<file path="src/rtl/intc_arbiter.sv">
// Interrupt controller: latches, masks and arbitrates device sources onto the CP0 interrupt line.
// Define INTC_RR_EN for round-robin arbitration; fixed lowest-index priority otherwise.
module intc_arbiter #(
    parameter int unsigned N_SRC = 8,
    parameter int unsigned ID_W  = 3
) (
    input  logic              clk_i,
    input  logic              rst_i,
    input  logic [N_SRC-1:0]  src_i,
    input  logic              ir_taken_i,
    input  logic              eret_i,
    input  logic              cfg_we_i,
    input  logic              cfg_re_i,
    input  logic [1:0]        cfg_addr_i,
    input  logic [31:0]       cfg_wdata_i,
    output logic [31:0]       cfg_rdata_o,
    output logic              ir_out_o,
    output logic [ID_W-1:0]   ir_id_o,
    output logic              busy_o
);

    localparam logic [1:0] StIdle = 2'd0;
    localparam logic [1:0] StReq  = 2'd1;
    localparam logic [1:0] StSvc  = 2'd2;

    localparam logic [1:0] AddrMask = 2'd0;
    localparam logic [1:0] AddrPend = 2'd1;
    localparam logic [1:0] AddrIsr  = 2'd2;
    localparam logic [1:0] AddrMode = 2'd3;

    logic [1:0]       state_q, state_d;
    logic [N_SRC-1:0] mask_q, mask_d;
    logic [N_SRC-1:0] pend_q, pend_d;
    logic [N_SRC-1:0] mode_q, mode_d;
    logic [N_SRC-1:0] src_q;
    logic [ID_W-1:0]  ir_id_q, ir_id_d;
    logic             ir_out_q, ir_out_d;
    logic             busy_q, busy_d;
    logic [31:0]      rdata_q, rdata_d;

    logic [N_SRC-1:0] elig;
    logic [N_SRC-1:0] rot;
    logic [N_SRC-1:0] pend_set;
    logic [N_SRC-1:0] wr_clr;
    logic [N_SRC-1:0] take_clr;
    logic [ID_W-1:0]  base;
    logic [ID_W-1:0]  win_id;
    logic             take;
    logic             unused_wdata;

    assign unused_wdata = ^cfg_wdata_i;
    assign elig = pend_q & mask_q;
    assign take = (state_q == StReq) && ir_taken_i;

`ifdef INTC_RR_EN
    logic [ID_W-1:0] ptr_q, ptr_d;

    always_comb begin
        ptr_d = ptr_q;
        if (take) begin
            ptr_d = (ir_id_q == ID_W'(N_SRC - 1)) ? '0 : ir_id_q + ID_W'(1);
        end
    end

    always_ff @(posedge clk_i) begin
        if (rst_i) begin
            ptr_q <= '0;
        end else begin
            ptr_q <= ptr_d;
        end
    end

    assign base = ptr_q;
`else
    assign base = '0;
`endif

    // Rotate the eligible vector so the search always runs from bit 0 upward.
    always_comb begin
        int r;
        int s;
        rot = N_SRC'({elig, elig} >> base);
        r   = 0;
        for (int i = int'(N_SRC) - 1; i >= 0; i--) begin
            if (rot[i]) begin
                r = i;
            end
        end
        s = int'(base) + r;
        if (s >= int'(N_SRC)) begin
            s = s - int'(N_SRC);
        end
        win_id = ID_W'(s);
    end

    always_comb begin
        state_d  = state_q;
        ir_id_d  = ir_id_q;
        take_clr = '0;
        case (state_q)
            StIdle: begin
                if (|elig) begin
                    state_d = StReq;
                    ir_id_d = win_id;
                end
            end
            StReq: begin
                if (ir_taken_i) begin
                    state_d           = StSvc;
                    take_clr[ir_id_q] = 1'b1;
                end else if (!mask_q[ir_id_q] || !pend_q[ir_id_q]) begin
                    state_d = StIdle;
                end
            end
            StSvc: begin
                if (eret_i) begin
                    state_d = StIdle;
                end
            end
            default: state_d = StIdle;
        endcase
        ir_out_d = (state_d == StReq);
        busy_d   = (state_d != StIdle);
    end

    // Set wins over W1C and take-clear so a source re-asserting that cycle is never lost.
    always_comb begin
        pend_set = (mode_q & src_i & ~src_q) | (~mode_q & src_i);
        wr_clr   = (cfg_we_i && cfg_addr_i == AddrPend) ? cfg_wdata_i[N_SRC-1:0] : '0;
        pend_d   = (pend_q & ~(wr_clr | take_clr)) | pend_set;
        mask_d   = (cfg_we_i && cfg_addr_i == AddrMask) ? cfg_wdata_i[N_SRC-1:0] : mask_q;
        mode_d   = (cfg_we_i && cfg_addr_i == AddrMode) ? cfg_wdata_i[N_SRC-1:0] : mode_q;
    end

    always_comb begin
        rdata_d = rdata_q;
        if (cfg_re_i) begin
            rdata_d = '0;
            unique case (cfg_addr_i)
                AddrMask: rdata_d[N_SRC-1:0] = mask_q;
                AddrPend: rdata_d[N_SRC-1:0] = pend_q;
                AddrIsr: begin
                    rdata_d[31]       = (state_q == StSvc);
                    rdata_d[ID_W-1:0] = ir_id_q;
                end
                AddrMode: rdata_d[N_SRC-1:0] = mode_q;
                default:  rdata_d = '0;
            endcase
        end
    end

    always_ff @(posedge clk_i) begin
        if (rst_i) begin
            state_q  <= StIdle;
            mask_q   <= '0;
            pend_q   <= '0;
            mode_q   <= '1;
            src_q    <= '0;
            ir_id_q  <= '0;
            ir_out_q <= 1'b0;
            busy_q   <= 1'b0;
            rdata_q  <= '0;
        end else begin
            state_q  <= state_d;
            mask_q   <= mask_d;
            pend_q   <= pend_d;
            mode_q   <= mode_d;
            src_q    <= src_i;
            ir_id_q  <= ir_id_d;
            ir_out_q <= ir_out_d;
            busy_q   <= busy_d;
            rdata_q  <= rdata_d;
        end
    end

    assign cfg_rdata_o = rdata_q;
    assign ir_out_o    = ir_out_q;
    assign ir_id_o     = ir_id_q;
    assign busy_o      = busy_q;

endmodule

</file>
<file path="config.mk">
export PLATFORM = asap7
export DESIGN_NAME = intc_arbiter
export DESIGN_NICKNAME = d
export VERILOG_FILES = /design/src/rtl/intc_arbiter.sv
export SDC_FILE = /design/constraint.sdc
export NUM_CORES = 1
export LEC_CHECK = 0
export BUFFER_PORTS_ARGS = -buffer_cell BUFx2_ASAP7_75t_R
export CORE_ASPECT_RATIO = 1.75
export CORE_MARGIN = 1.2
export CORE_UTILIZATION = 50
export CORNER = BC
export CTS_BUF_LIST = BUFx8_ASAP7_75t_R
export DETAILED_ROUTE_END_ITERATION = 10
export PLACE_DENSITY = 0.76
export REMOVE_ABC_BUFFERS = 1
export SYNTH_ARGS = -nofsm -noshare
export SYNTH_HDL_FRONTEND = slang
export SYNTH_SLANG_ARGS = --single-unit
</file>
<file path="constraint.sdc">
# times in ps, capacitances in fF
create_clock -name clk_i -period 320 [get_ports clk_i]
set_input_delay 64 -clock clk_i [delete_from_list [all_inputs] [get_ports clk_i]]
set_output_delay 64 -clock clk_i [all_outputs]
set_load 5 [all_outputs]
</file>
Word level (Yosys, flattened, before mapping)
Cells that the tools add are included.
{"block": "totals", "input_bits": 48, "reg_bits": 48, "elab_cells": 68, "out_inout_bits": 37}
{"block": "op_classes", "n_reduce_logical": 12, "n_mux": 26, "n_eq_ne": 6, "add_sub_neg": 1, "magnitude_cmp": 3, "n_bitwise": 11}
{"op": "$mux W32", "count": 6}
{"op": "$and A8 B8 Y8", "count": 5}
{"op": "$ge A32 B5 Y1 const B", "count": 1}
{"op": "$mux W8", "count": 3}
{"op": "$not A8 Y8", "count": 3}
{"op": "$or A8 B8 Y8", "count": 3}
{"op": "$pmux W5 S3", "count": 1}
{"op": "$pmux W3 S4", "count": 1}
{"op": "$mux W3", "count": 3}
{"op": "$mux W2", "count": 4}
{"op": "$reduce_or A8 Y1", "count": 1}
{"op": "$bmux W1 S3", "count": 2}
{"op": "$eq A2 B1 Y1 const B", "count": 3}
{"op": "$eq A2 B2 Y1 const B", "count": 3}
{"op": "$pmux W2 S3", "count": 1}
{"op": "$logic_and A1 B1 Y1", "count": 4}
{"op": "$logic_not A2 Y1", "count": 2}
{"op": "$lt A3 B4 Y1 const B", "count": 1}
{"op": "$mux W1", "count": 4}
{"op": "$demux W1 S3", "count": 1}
{"op": "$ge A3 B1 Y1 const B", "count": 1}
{"op": "$sub A3 B1 Y3 const B", "count": 1}
{"op": "$logic_not A1 Y1", "count": 2}
{"op": "$reduce_and A2 Y1", "count": 1}
{"op": "other kinds (2)", "count": 2}

Logic depth before layout (Yosys ltp)
Gate-level depths: netlist of run 1.
{"block": "depth", "depth_word": 11, "ltp_mapped": 7, "ltp_nobuf": 5}

Worst setup path after synthesis of run 1
No wires, ideal clock.
{"block": "synth_path", "path_kind": "in2reg", "startpoint": "in cfg_addr_i[0]", "endpoint": "reg mask_q[6]", "stages": 7, "setup_ps": 15.2, "t_required_ps": 304.8, "path_buffers": 3, "path_slack_ps": 135.4, "t_arrival_ps": 169.4, "cell_sequence": "BUFx6f OR2x6 OR2x2 BUFx6f BUFx6f NAND2x1 OA211x2"}
{"block": "synth_via", "elab_chain_len": 2}
{"element": "start: declaration", "line": "14", "text": "input logic [1:0] cfg_addr_i,"}
{"element": "$logic_not A2 Y1", "line": "131", "text": "mask_d = (cfg_we_i && cfg_addr_i == AddrMask) ? cfg_wdata_i[N_SRC-1:0] : mask_q;"}
{"element": "$logic_and A1 B1 Y1", "line": "131"}
{"element": "end signal: assignment", "line": "165", "text": "mask_q <= mask_d;"}
{"element": "end: declaration", "line": "32", "text": "logic [N_SRC-1:0] mask_q, mask_d;"}
Every way passes these cells.
A chain may end at the register's enable or synchronous reset.

Worst setup path after layout of run 1
{"block": "layout_path", "startpoint": "reg ir_id_q[0], in the netlist ir_id_o[0]", "endpoint": "out ir_id_o[0]"}
{"element": "start: declaration", "line": "36", "text": "logic [ID_W-1:0] ir_id_q, ir_id_d;"}
{"element": "start signal: assignment", "line": "169", "text": "ir_id_q <= ir_id_d;"}
{"element": "end: declaration", "line": "18", "text": "output logic [ID_W-1:0] ir_id_o,"}
No word-level cell between the ends.

==> metrics.csv, run 1 <==
stage;metric;value;unit
placed_design;placed_area;41.0;µm²
flow_run;cap_viol_max_count;0;
routing;ant_nets;0;
power;powerDensity;12700;nW/µm²
synthesis;synth_cells;313;
synthesis;synth_compound_area_share;27.5;%
die;rows;42;
sta;post-route-worst-setup-slack;80.5;ps
cts;root_buffer;BUFx8;
sta;slew_violations;0;
power;p_leak;24.5;nW
cts;htree_levels;2;
layout;n_antenna_cell;0;
critical_path;crit_chain;INVx2, BUFx2;
synthesis;synth_most_common_cell;DFFHQNx1;
critical_path;crit_slowest_cell;DFFHQNx1;
power;ir_drop;0.00352;V
sta;fin_tns_setup;0;ps
routing;drcViolationCount;0;
cts;numCtsBuffers;5;
synthesis;async_reset_ff_share;0;%
synthesis;synthFlopType;DFFHQNx1;
global_route;grt_pass1_vias;2626;
sta;clock.fmax;4170;MHz
routing;wl_per_cell;1.78;µm
placed_design;gp_congestion;0.511;
die;core_area;74.1;µm²
sta;hold_viol_final;0;
die;dieArea;126;µm²
die;die_y;14.0;µm
global_route;grt_pass1_wl;1190;µm
sta;rsz0062_at_grt;false;
die;dieWidth;9.00;µm
layout;drive_above_1_share;35.6;%
routing;vias_per_cell;6.24;
critical_path;crit_arrival;176;ps
routing;vias;2644;
cts;clk_pin_slew;14;ps
critical_path;r2r_cells;4;
critical_path;setup.worst_path.class;reg2out;
routing;routed-wl-m3;400;µm
synthesis;synth_area;38.2;µm²
die;io_pins;85;
layout;nFillCells;425;
global_route;grt_overflow;0;
placed_design;dp_hpwl;573;µm
global_route;grt.total_usage;7.61;%
synthesis;yosysWarnings;1;
synthesis;synth-xor-area-share;0;%
layout;regArea;13.7;µm²
critical_path;slowest_delay;88;ps
cts;cts_buffer_depth;2;
layout;area_growth;10.5;%
critical_path;cp_max_fo;22;
sta;finalCritPeriodShare;74.9;%
synthesis;synth_comb_area_leader;compound AO/OA/AOI/OAI gates;
synthesis;yosys.area_share.simple;22.8;%
sta;layout_min_cycle_time;240;ps
routing;wl_m2;245;µm
sta;finalSetupViolations;0;
layout;multi_input_area;19.2;µm²
worst_hold_path;hp-class;in2reg;
routing;m4_length;67;µm
critical_path;crit_path_start_kind;flip-flop;
die;initial_core_util;51.5;%
global_route;grt_max_degree;25;
synthesis;ys_seq_area_share;35.9;%
worst_hold_path;worstHoldPathCells;2;
routing;drtPass1Iterations;3;
placed_design;port_buffers;37;
synthesis;yosys-top-cells-area;DFFHQNx1, OA211x2, NAND2x1;
sta;worstMarginPinSlew;135;ps
cts;cts_tree;built;
cts;clk_latency;38;ps
synthesis;avgSynthCellArea;0.122;µm²
synthesis;synth_cell_types;33;
routing;wirelength;754;µm
synthesis;ys_seq_elements;47;
sta;slew_headroom;57.7;%
layout;num-nets-final;387;
synthesis;yosys.area.top_type;DFFHQNx1;
synthesis;synth-adder-area-share;0;%
cts;clkSinkCount;47;
cts;post_cts_resized;0;
synthesis;synth.top_cells.by_count;DFFHQNx1, NAND2x1, INVx1;
synthesis;synth_top_cell_area_share;35.9;%
cts;post-cts-setup-buffers;0;
routing;highest_layer;M5;
layout;finalInstanceArea;42.2;µm²
status;status;complete, no violations;
critical_path;crit_required;256;ps
cts;cts_hold_buf;0;
routing;drtIter0Drc;68;
placed_design;dp_slack;82.2;ps
critical_path;end_kind;primary output;
sta;fin_skew;1.92;ps
-- cells by family after synthesis --
logic type,Yosys count
DFF,47
buffers and inverters,79
and+or+nand+nor,97
other,1
AOI/OAI and AO/OA,89
-- power by group --
| part | leakage [nW] | internal (mW) | switching [mW] |
|---|---|---|---|
| Combinational | 16.2 | 0.0511 | 0.0639 |
| Clock | 0.995 | 0.0875 | 0.0762 |
| Sequential | 7.29 | 0.239 | 0.0184 |
| Total | 24.5 | 0.378 | 0.158 |
-- cells in the final DEF (no fill, tap or decap), types with 3 or more instances in the layout --
cell type and count:
OA211x2 27, AO221x1 3, OR3x1 18, OR4x1 5, AND3x1 3, INVx2 3, AOI221x1 3, AND2x2 15
AOI211x1 5, NAND2x1 35, DFFHQNx1 47, AO21x1 22, NOR2x1 9, BUFx8 6, TIELOx1 23, OR2x2 9
OAI21x1 6, OA21x2 13, BUFx2 37, INVx1 34
-- worst max-delay path: cells and delay by family (launching register included) --
| kind | cells | cell delay (ps) |
|---|---|---|
| buffers and inverters | 2 | 48 |
| DFF | 1 | 88 |
-- final timing paths --
path	from	end	slack, ps
worst max-delay path	ir_id_o[0]	ir_id_o[0]	80
worst min-delay path	src_i[0]	src_q[0]	39
worst max register to register	ir_id_o[0]	ir_out_o	122
worst min register to register	mode_q[7]	mode_q[7]	47
-- layout make-up --
class	instances	share of cell area [%]
multi-input cells	186	45.5
flip-flops and latches	47	32.5
repair buffers	39	6.95
well taps	84	5.81
inverters	37	4.05
clock buffers	6	2.49
tie cells	23	2.39
clock inverters	2	0.311
-- stage by stage --
| step | hold WS [ps] | total power, mW | util [%] | instances |
|---|---|---|---|---|
| 6_report | 39.4 | 0.536 | 56.9 | 424 |
| 3_3_place_gp | 46.4 | 0.378 | 55.3 | 416 |
| 5_1_grt | 38.0 | 0.551 | 56.9 | 424 |
| 3_5_place_dp | 47.1 | 0.379 | 55.3 | 416 |
| 2_1_floorplan | 45.4 | 0.350 | - | 293 |
| 4_1_cts | 38.8 | 0.538 | 56.9 | 424 |
-- per-layer routing --
metal | vias to the layer above | global-route usage (%)
M3 | 131 | 16.8
M4 | 42 | 2.74
M1 | 1068 | -
M2 | 1403 | 13.6
M5 | 0 | 3.59
M6 | 0 | 0
M7 | - | 0
-- flip-flops by register name (all words and copies together) (netlist names) --
register     flops
ir_out_o         1
ir_id_o          3
mask_q           8
state_q          1
pend_q           8
src_q            8
busy_o           1
cfg_rdata_o      9
mode_q           8
No activity file was read; power rests on OpenSTA's default activity.
==> inputs of run 2 (changes only) <==
- ABC_AREA: default -> 1
- CORE_UTILIZATION: 50 -> 49
- PLACE_DENSITY: 0.76 -> 0.77
- clock period: 320 -> 190 ps (I/O delays scaled with it)
==> run 2 against run 1 <==
Sequential cell count stayed put. Non-clock buffer count increased by 8. Sequential share of layout area shrank 1.0 points. Design area grew 3.4%. Global-route usage about the same. Critical path depth is 1 higher. Combinational power up 120%. Total power up 82%. Critical path type unchanged. Largest cell class unchanged.
==> metrics.csv, run 2 <==
stage;metric;value;unit;change
status;status;complete, no violations;;
routing;routed-wl-m3;404;µm;+1.0%
synthesis;synth_cell_types;31;;-6.1%
synthesis;synth_area;38.3;µm²;+0.38%
synthesis;synth_cells;322;;+2.9%
synthesis;yosysWarnings;1;;unchanged
die;dieWidth;9.08;µm;+0.89%
synthesis;avgSynthCellArea;0.119;µm²;-2.4%
die;rows;42;;unchanged
synthesis;synth_top_cell_area_share;35.8;%;-0.14 points
cts;clk_latency;37;ps;about the same
cts;cts_tree;built;;
layout;num-nets-final;410;;+5.9%
die;core_area;74.7;µm²;+0.83%
layout;regArea;13.7;µm²;+0.11%
global_route;grt_pass1_vias;2634;;+0.30%
global_route;grt_overflow;0;;unchanged
routing;vias;2661;;+0.64%
layout;largest_reg_flops;9;;unchanged
sta;hold_viol_final;0;;unchanged
synthesis;synth_most_common_cell;DFFHQNx1;;
critical_path;cp_max_fo;18;;-18%
sta;fin_skew;2.02;ps;+0.102 ps
critical_path;crit_required;152;ps;-104 ps
synthesis;synthFlopType;DFFHQNx1;;
global_route;grt.total_usage;7.60;%;-0.012 points
placed_design;gp_congestion;0.531;;+3.8%
sta;finalSetupViolations;0;;unchanged
routing;drtPass1Iterations;3;;unchanged
layout;most-common-layout-cells;DFFHQNx1, INVx1, BUFx2, NAND2x1, OA21x2;;
critical_path;end_kind;primary output;;
sta;rsz0062_at_grt;false;;
cts;cts_hold_buf;0;;unchanged
routing;wirelength;760;µm;+0.80%
synthesis;async_reset_ff_share;0;%;unchanged
sta;finalCritPeriodShare;96.9;%;
synthesis;yosys-top-cells-area;DFFHQNx1, NAND2x1, OA21x2;;
global_route;grt_max_degree;38;;+52%
routing;drcViolationCount;0;;unchanged
routing;vias_per_cell;5.95;;-4.5%
critical_path;timing.rr.start;ir_id_o[0];;
layout;final_core_util;58.4;%;+1.4 points
power;ir_drop;0.00615;V;+75%
critical_path;crit_chain;BUFx6f, INVx4, BUFx2;;
cts;htree_levels;2;;unchanged
critical_path;crit_slowest_cell;DFFHQNx1;;
routing;wl_per_cell;1.70;µm;-4.4%
synthesis;ys_seq_elements;47;;unchanged
sta;slew_headroom;81.3;%;+24 points
synthesis;synth.top_cells.by_count;DFFHQNx1, INVx1, NAND2x1;;
die;initial_core_util;51.3;%;-0.23 points
placed_design;port_buffers;37;;unchanged
cts;numCtsBuffers;5;;unchanged
critical_path;crit_path_start_kind;flip-flop;;
critical_path;r2r_cells;8;;+4
layout;area_growth;13.8;%;
worst_hold_path;hold_start;src_i[5];;
routing;ant_nets;0;;unchanged
routing;wl_m2;247;µm;+0.82%
sta;slew_violations;0;;unchanged
sta;fin_tns_setup;0;ps;unchanged
routing;m4_length;70;µm;+4.5%
worst_hold_path;whs_endpoint;src_q[5];;
power;powerDensity;22400;nW/µm²;+76%
worst_hold_path;hp-class;in2reg;;
critical_path;slowest_delay;38;ps;-51 ps
layout;drive_above_1_share;34.2;%;-1.4 points
critical_path;crit_arrival;146;ps;-29 ps
sta;clock.fmax;5430;MHz;
layout;multi_input_area;19.3;µm²;+0.38%
die;dieArea;128;µm²;+1.9%
die;die_y;14.1;µm;+1.0%
flow_run;cap_viol_max_count;0;;unchanged
routing;drtIter0Drc;65;;-4.4%
worst_hold_path;worstHoldPathCells;2;;unchanged
cts;root_buffer;BUFx8;;
power;p_leak;25.4;nW;+3.7%
sta;worstMarginPinSlew;59.8;ps;-75.4 ps
critical_path;setup.worst_path.class;reg2out;;
sta;layout_min_cycle_time;184;ps;
cts;post_cts_resized;0;;unchanged
synthesis;ys_seq_area_share;35.8;%;-0.14 points
critical_path;reg2reg_to;busy_o;;
cts;cts_buffer_depth;2;;unchanged
placed_design;dp_hpwl;610;µm;+6.4%
layout;nFillCells;441;;+3.8%
cts;clk_pin_slew;13;ps;about the same
synthesis;yosys.area.top_type;DFFHQNx1;;
critical_path;reg2reg_slack;18;ps;-105 ps
global_route;grt_pass1_wl;1190;µm;-0.17%
cts;post-cts-setup-buffers;0;;unchanged
layout;n_antenna_cell;0;;unchanged
layout;layout_commonest_cell;DFFHQNx1;;
die;io_pins;85;;unchanged
cts;clkSinkCount;47;;unchanged
-- run 2: changes by cell type in the layout (fill, tap and decap cells not counted), sizes merged, moves of 9 or more --
cell,change
INV,+9
OA21,+15
OR3,-17
BUF,+9
NOR2,+12
OA211,-13
-- run 2: cells by family (layout without fill, tap and decap cells) --
family / after synthesis / after routing / share of synthesized area, %
AOI/OAI and AO/OA: 96 / 96 / 27.4
buffers and inverters: 83 / 102 / 13.8
DFF: 47 / 47 / 35.8
other: 1 / 23 / 0.114
and+or+nand+nor: 95 / 95 / 22.8
-- run 2: layout make-up --
type                            count  area share [%]
Multi-Input combinational cell    191            44.2
Sequential cell                    47            31.5
Timing Repair Buffer               47            8.46
Tap cell                           84            5.62
Inverter                           47            5.05
Clock buffer                        7            2.81
Tie cell                           23            2.31
Clock inverter                      1           0.100
-- run 2: how the worst max path moves through the flow --
stage                     startpoint         end  slack, ps  cells past startpoint
after CTS                 ir_id_o[2]  ir_id_o[2]        0.9                      2
after floorplan           ir_id_o[0]      busy_o         -8                      7
after global routing      ir_id_o[1]  ir_id_o[1]          2                      2
after global placement    ir_id_o[1]      busy_o         21                      7
final                     ir_id_o[0]  ir_id_o[0]          6                      3
after detailed placement  ir_id_o[1]    ir_out_o         20                      7
-- run 2: routing by layer --
layer / part of all wire (%) / track usage, % / vias to the layer above
M5: 4.9 / 3.30 / 0
M1: - / - / 1092
M7: 0 / 0 / -
M4: 9.2 / 2.85 / 32
M3: 53 / 17.1 / 136
M6: 0 / 0 / 0
M2: 33 / 13.4 / 1401
-- run 2: power by group --
| group | internal (mW) | total [mW] | switching, mW |
|---|---|---|---|
| clock network | 0.168 | 0.291 | 0.123 |
| logic | 0.0991 | 0.254 | 0.155 |
| registers | 0.408 | 0.433 | 0.0249 |
-- run 2: critical path: cells and delay by family (launching register included) --
family | cells | cell delay, ps
buffers and inverters | 3 | 61
flip-flops | 1 | 38
-- run 2: metrics by stage --
step | std cells | power [mW] | area, µm² | hold slack (ps) | setup slack [ps]
2_1_floorplan | 308 | 0.640 | 36.2 | 32.7 | -7.66
3_3_place_gp | 439 | 0.695 | 42.3 | 36.8 | 20.6
3_5_place_dp | 439 | 0.697 | 42.3 | 37.5 | 20.4
4_1_cts | 447 | 0.979 | 43.6 | 12.4 | 0.881
5_1_grt | 447 | 1.00 | 43.6 | 10.8 | 2.42
6_report | 447 | 0.978 | 43.6 | 12.8 | 5.88
==> inputs of run 3 (changes only) <==
- PLACE_DENSITY: 0.77 -> 0.91
==> run 3 against run 2 <==
Clock-buffer cell count did not move. Die area did not move. Sequential power barely moved. Total power fell by 0.20%. Design area fell by 0.20%. Global-route usage fell by 0.17 points. Sequential share of layout area rose by 0.063 points. Utilization fell by 0.12 points. Setup slack improved by 3.2 ps. Largest cell class unchanged. Register-to-register slack improved by 6 ps. Sequential cell count did not move. Critical path type unchanged. Maximum frequency rose by 1.8%.
==> metrics.csv, run 3 (synthesis gave the netlist of run 2 again) <==
stage;metric;value;unit;change
cts;clkSinkCount;47;;unchanged
global_route;grt_overflow;0;;unchanged
cts;root_buffer;BUFx8;;
cts;cts_hold_buf;0;;unchanged
die;io_pins;85;;unchanged
sta;layout_min_cycle_time;181;ps;-3.20 ps
layout;stdcell_count;446;;-0.22%
sta;fin_hold_ws;13.1;ps;+0.277 ps
routing;drtIter0Drc;43;;-34%
sta;worstMarginPinSlew;59.7;ps;-0.116 ps
power;switching_power;0.301;mW;-0.44%
cts;post_cts_resized;0;;unchanged
sta;fin_skew;1.95;ps;-0.0695 ps
routing;wirelength;749;µm;-1.4%
routing;wl_m2;217;µm;-12%
die;dieWidth;9.08;µm;unchanged
cts;numCtsBuffers;5;;unchanged
global_route;grt.total_usage;7.42;%;-0.17 points
sta;post-route-worst-setup-slack;9.08;ps;+3.20 ps
sta;hold_viol_final;0;;unchanged
layout;drive_above_1_share;34.0;%;-0.18 points
global_route;grt_pass1_vias;2637;;+0.11%
die;dieArea;128;µm²;unchanged
routing;vias_per_cell;6.02;;+1.1%
layout;most-common-layout-cells;DFFHQNx1, INVx1, BUFx2, NAND2x1, OA21x2;;
cts;cts_buffer_depth;2;;unchanged
cts;clk_latency;37;ps;about the same
layout;layout_commonest_cell;DFFHQNx1;;
die;core_area;74.7;µm²;unchanged
worst_hold_path;hp-class;in2reg;;
critical_path;crit_path_start_kind;flip-flop;;
placed_design;dp_cells;438;;-0.23%
sta;slew_headroom;81.3;%;about the same
critical_path;crit_arrival;143;ps;-3 ps
layout;n_antenna_cell;0;;unchanged
power;cell_internal_pwr;0.674;mW;about the same
worst_hold_path;hold_start;src_i[0];;
flow_run;cap_viol_max_count;0;;unchanged
power;power_frac_comb;25.9;%;about the same
critical_path;cp_max_fo;8;;-10
status;status;complete, no violations;;
routing;m4_length;70;µm;unchanged
global_route;grt_pass1_wl;1180;µm;-1.0%
placed_design;dp_hpwl;628;µm;+3.0%
routing;ant_nets;0;;unchanged
critical_path;setup.worst_path.class;reg2out;;
die;rows;42;;unchanged
cts;post-cts-setup-buffers;0;;unchanged
die;initial_core_util;51.3;%;unchanged
power;pwr-share-clk;29.6;%;-0.2 points
sta;slew_violations;0;;unchanged
placed_design;gp_congestion;0.536;;+0.98%
sta;finalCritPeriodShare;95.2;%;-1.7 points
critical_path;crit_required;152;ps;about the same
sta;clock.fmax;5530;MHz;+1.8%
sta;rsz0062_at_grt;false;;
layout;area_growth;13.6;%;
critical_path;end_kind;primary output;;
layout;num-nets-final;409;;-0.24%
power;netSwitchingFraction;30.9;%;-0.074 points
routing;routed-wl-m3;424;µm;+5.0%
routing;drtPass1Iterations;2;;-1
cts;clk_pin_slew;13;ps;about the same
critical_path;cp-startpoint;ir_id_o[2];;
global_route;grt_max_degree;19;;-50%
routing;drcViolationCount;0;;unchanged
power;powerDensity;22400;nW/µm²;about the same
routing;vias;2683;;+0.83%
critical_path;r2r_cells;7;;-1
power;total_power;0.976;mW;-0.20%
placed_design;dp_slack;20.3;ps;-0.107 ps
power;seq_power_share;44.4;%;about the same
power;p_leak;25.3;nW;-0.50%
die;die_y;14.1;µm;unchanged
sta;fin_tns_setup;0;ps;unchanged
critical_path;timing.rr.start;ir_id_o[1];;
worst_hold_path;worstHoldPathCells;2;;unchanged
layout;largest_reg_flops;9;;unchanged
cts;htree_levels;2;;unchanged
power;ir_drop;0.00602;V;-2.1%
placed_design;port_buffers;37;;unchanged
routing;wl_per_cell;1.68;µm;-1.2%
sta;finalSetupViolations;0;;unchanged
cts;cts_tree;built;;
[run 3: critical path, cell delays in order, from the launching register on]
cell      delay [ps]
DFFHQNx2          58
INVx2             22
BUFx2             24
[run 3: path summary, 6_finish.rpt]
path / to / slack, ps
setup / recovery: ir_id_o[2] / 9
hold / removal: src_q[0] / 13
setup reg to reg: busy_o / 24
hold reg to reg: pend_q[6] / 38
[run 3: final cells by class]
| cell class | count | area (µm²) |
|---|---|---|
| timing repair buffer | 46 | 3.60 |
| clock inverter | 1 | 0.0437 |
| tap | 84 | 2.45 |
| sequential | 47 | 13.7 |
| clock buffer | 7 | 1.22 |
| tie | 23 | 1.01 |
| fill | 384 | 31.2 |
| multi-input combinational | 191 | 19.3 |
| inverter | 47 | 2.20 |
[run 3: metrics by stage]
| step | instance area (µm²) | util [%] |
|---|---|---|
| 2_1_floorplan | 36.2 | - |
| 3_3_place_gp | 42.2 | 56.5 |
| 3_5_place_dp | 42.2 | 56.5 |
| 4_1_cts | 43.5 | 58.2 |
| 5_1_grt | 43.5 | 58.2 |
| 6_report | 43.5 | 58.2 |
[run 3: layer usage]
| metal | share of wire (%) | global-route usage, % |
|---|---|---|
| M3 | 57 | 17.9 |
| M6 | 0 | 0 |
| M5 | 4.9 | 3.24 |
| M2 | 29 | 12.3 |
| M4 | 9.3 | 2.02 |
| M7 | 0 | 0 |
[run 3: power groups by stage]
stage	clock network, mW	registers, mW	logic [mW]
after floorplan	0	0.449	0.191
after global placement	0	0.444	0.249
after global routing	0.300	0.435	0.263
after CTS	0.291	0.433	0.252
final	0.289	0.433	0.253
after detailed placement	0	0.444	0.252
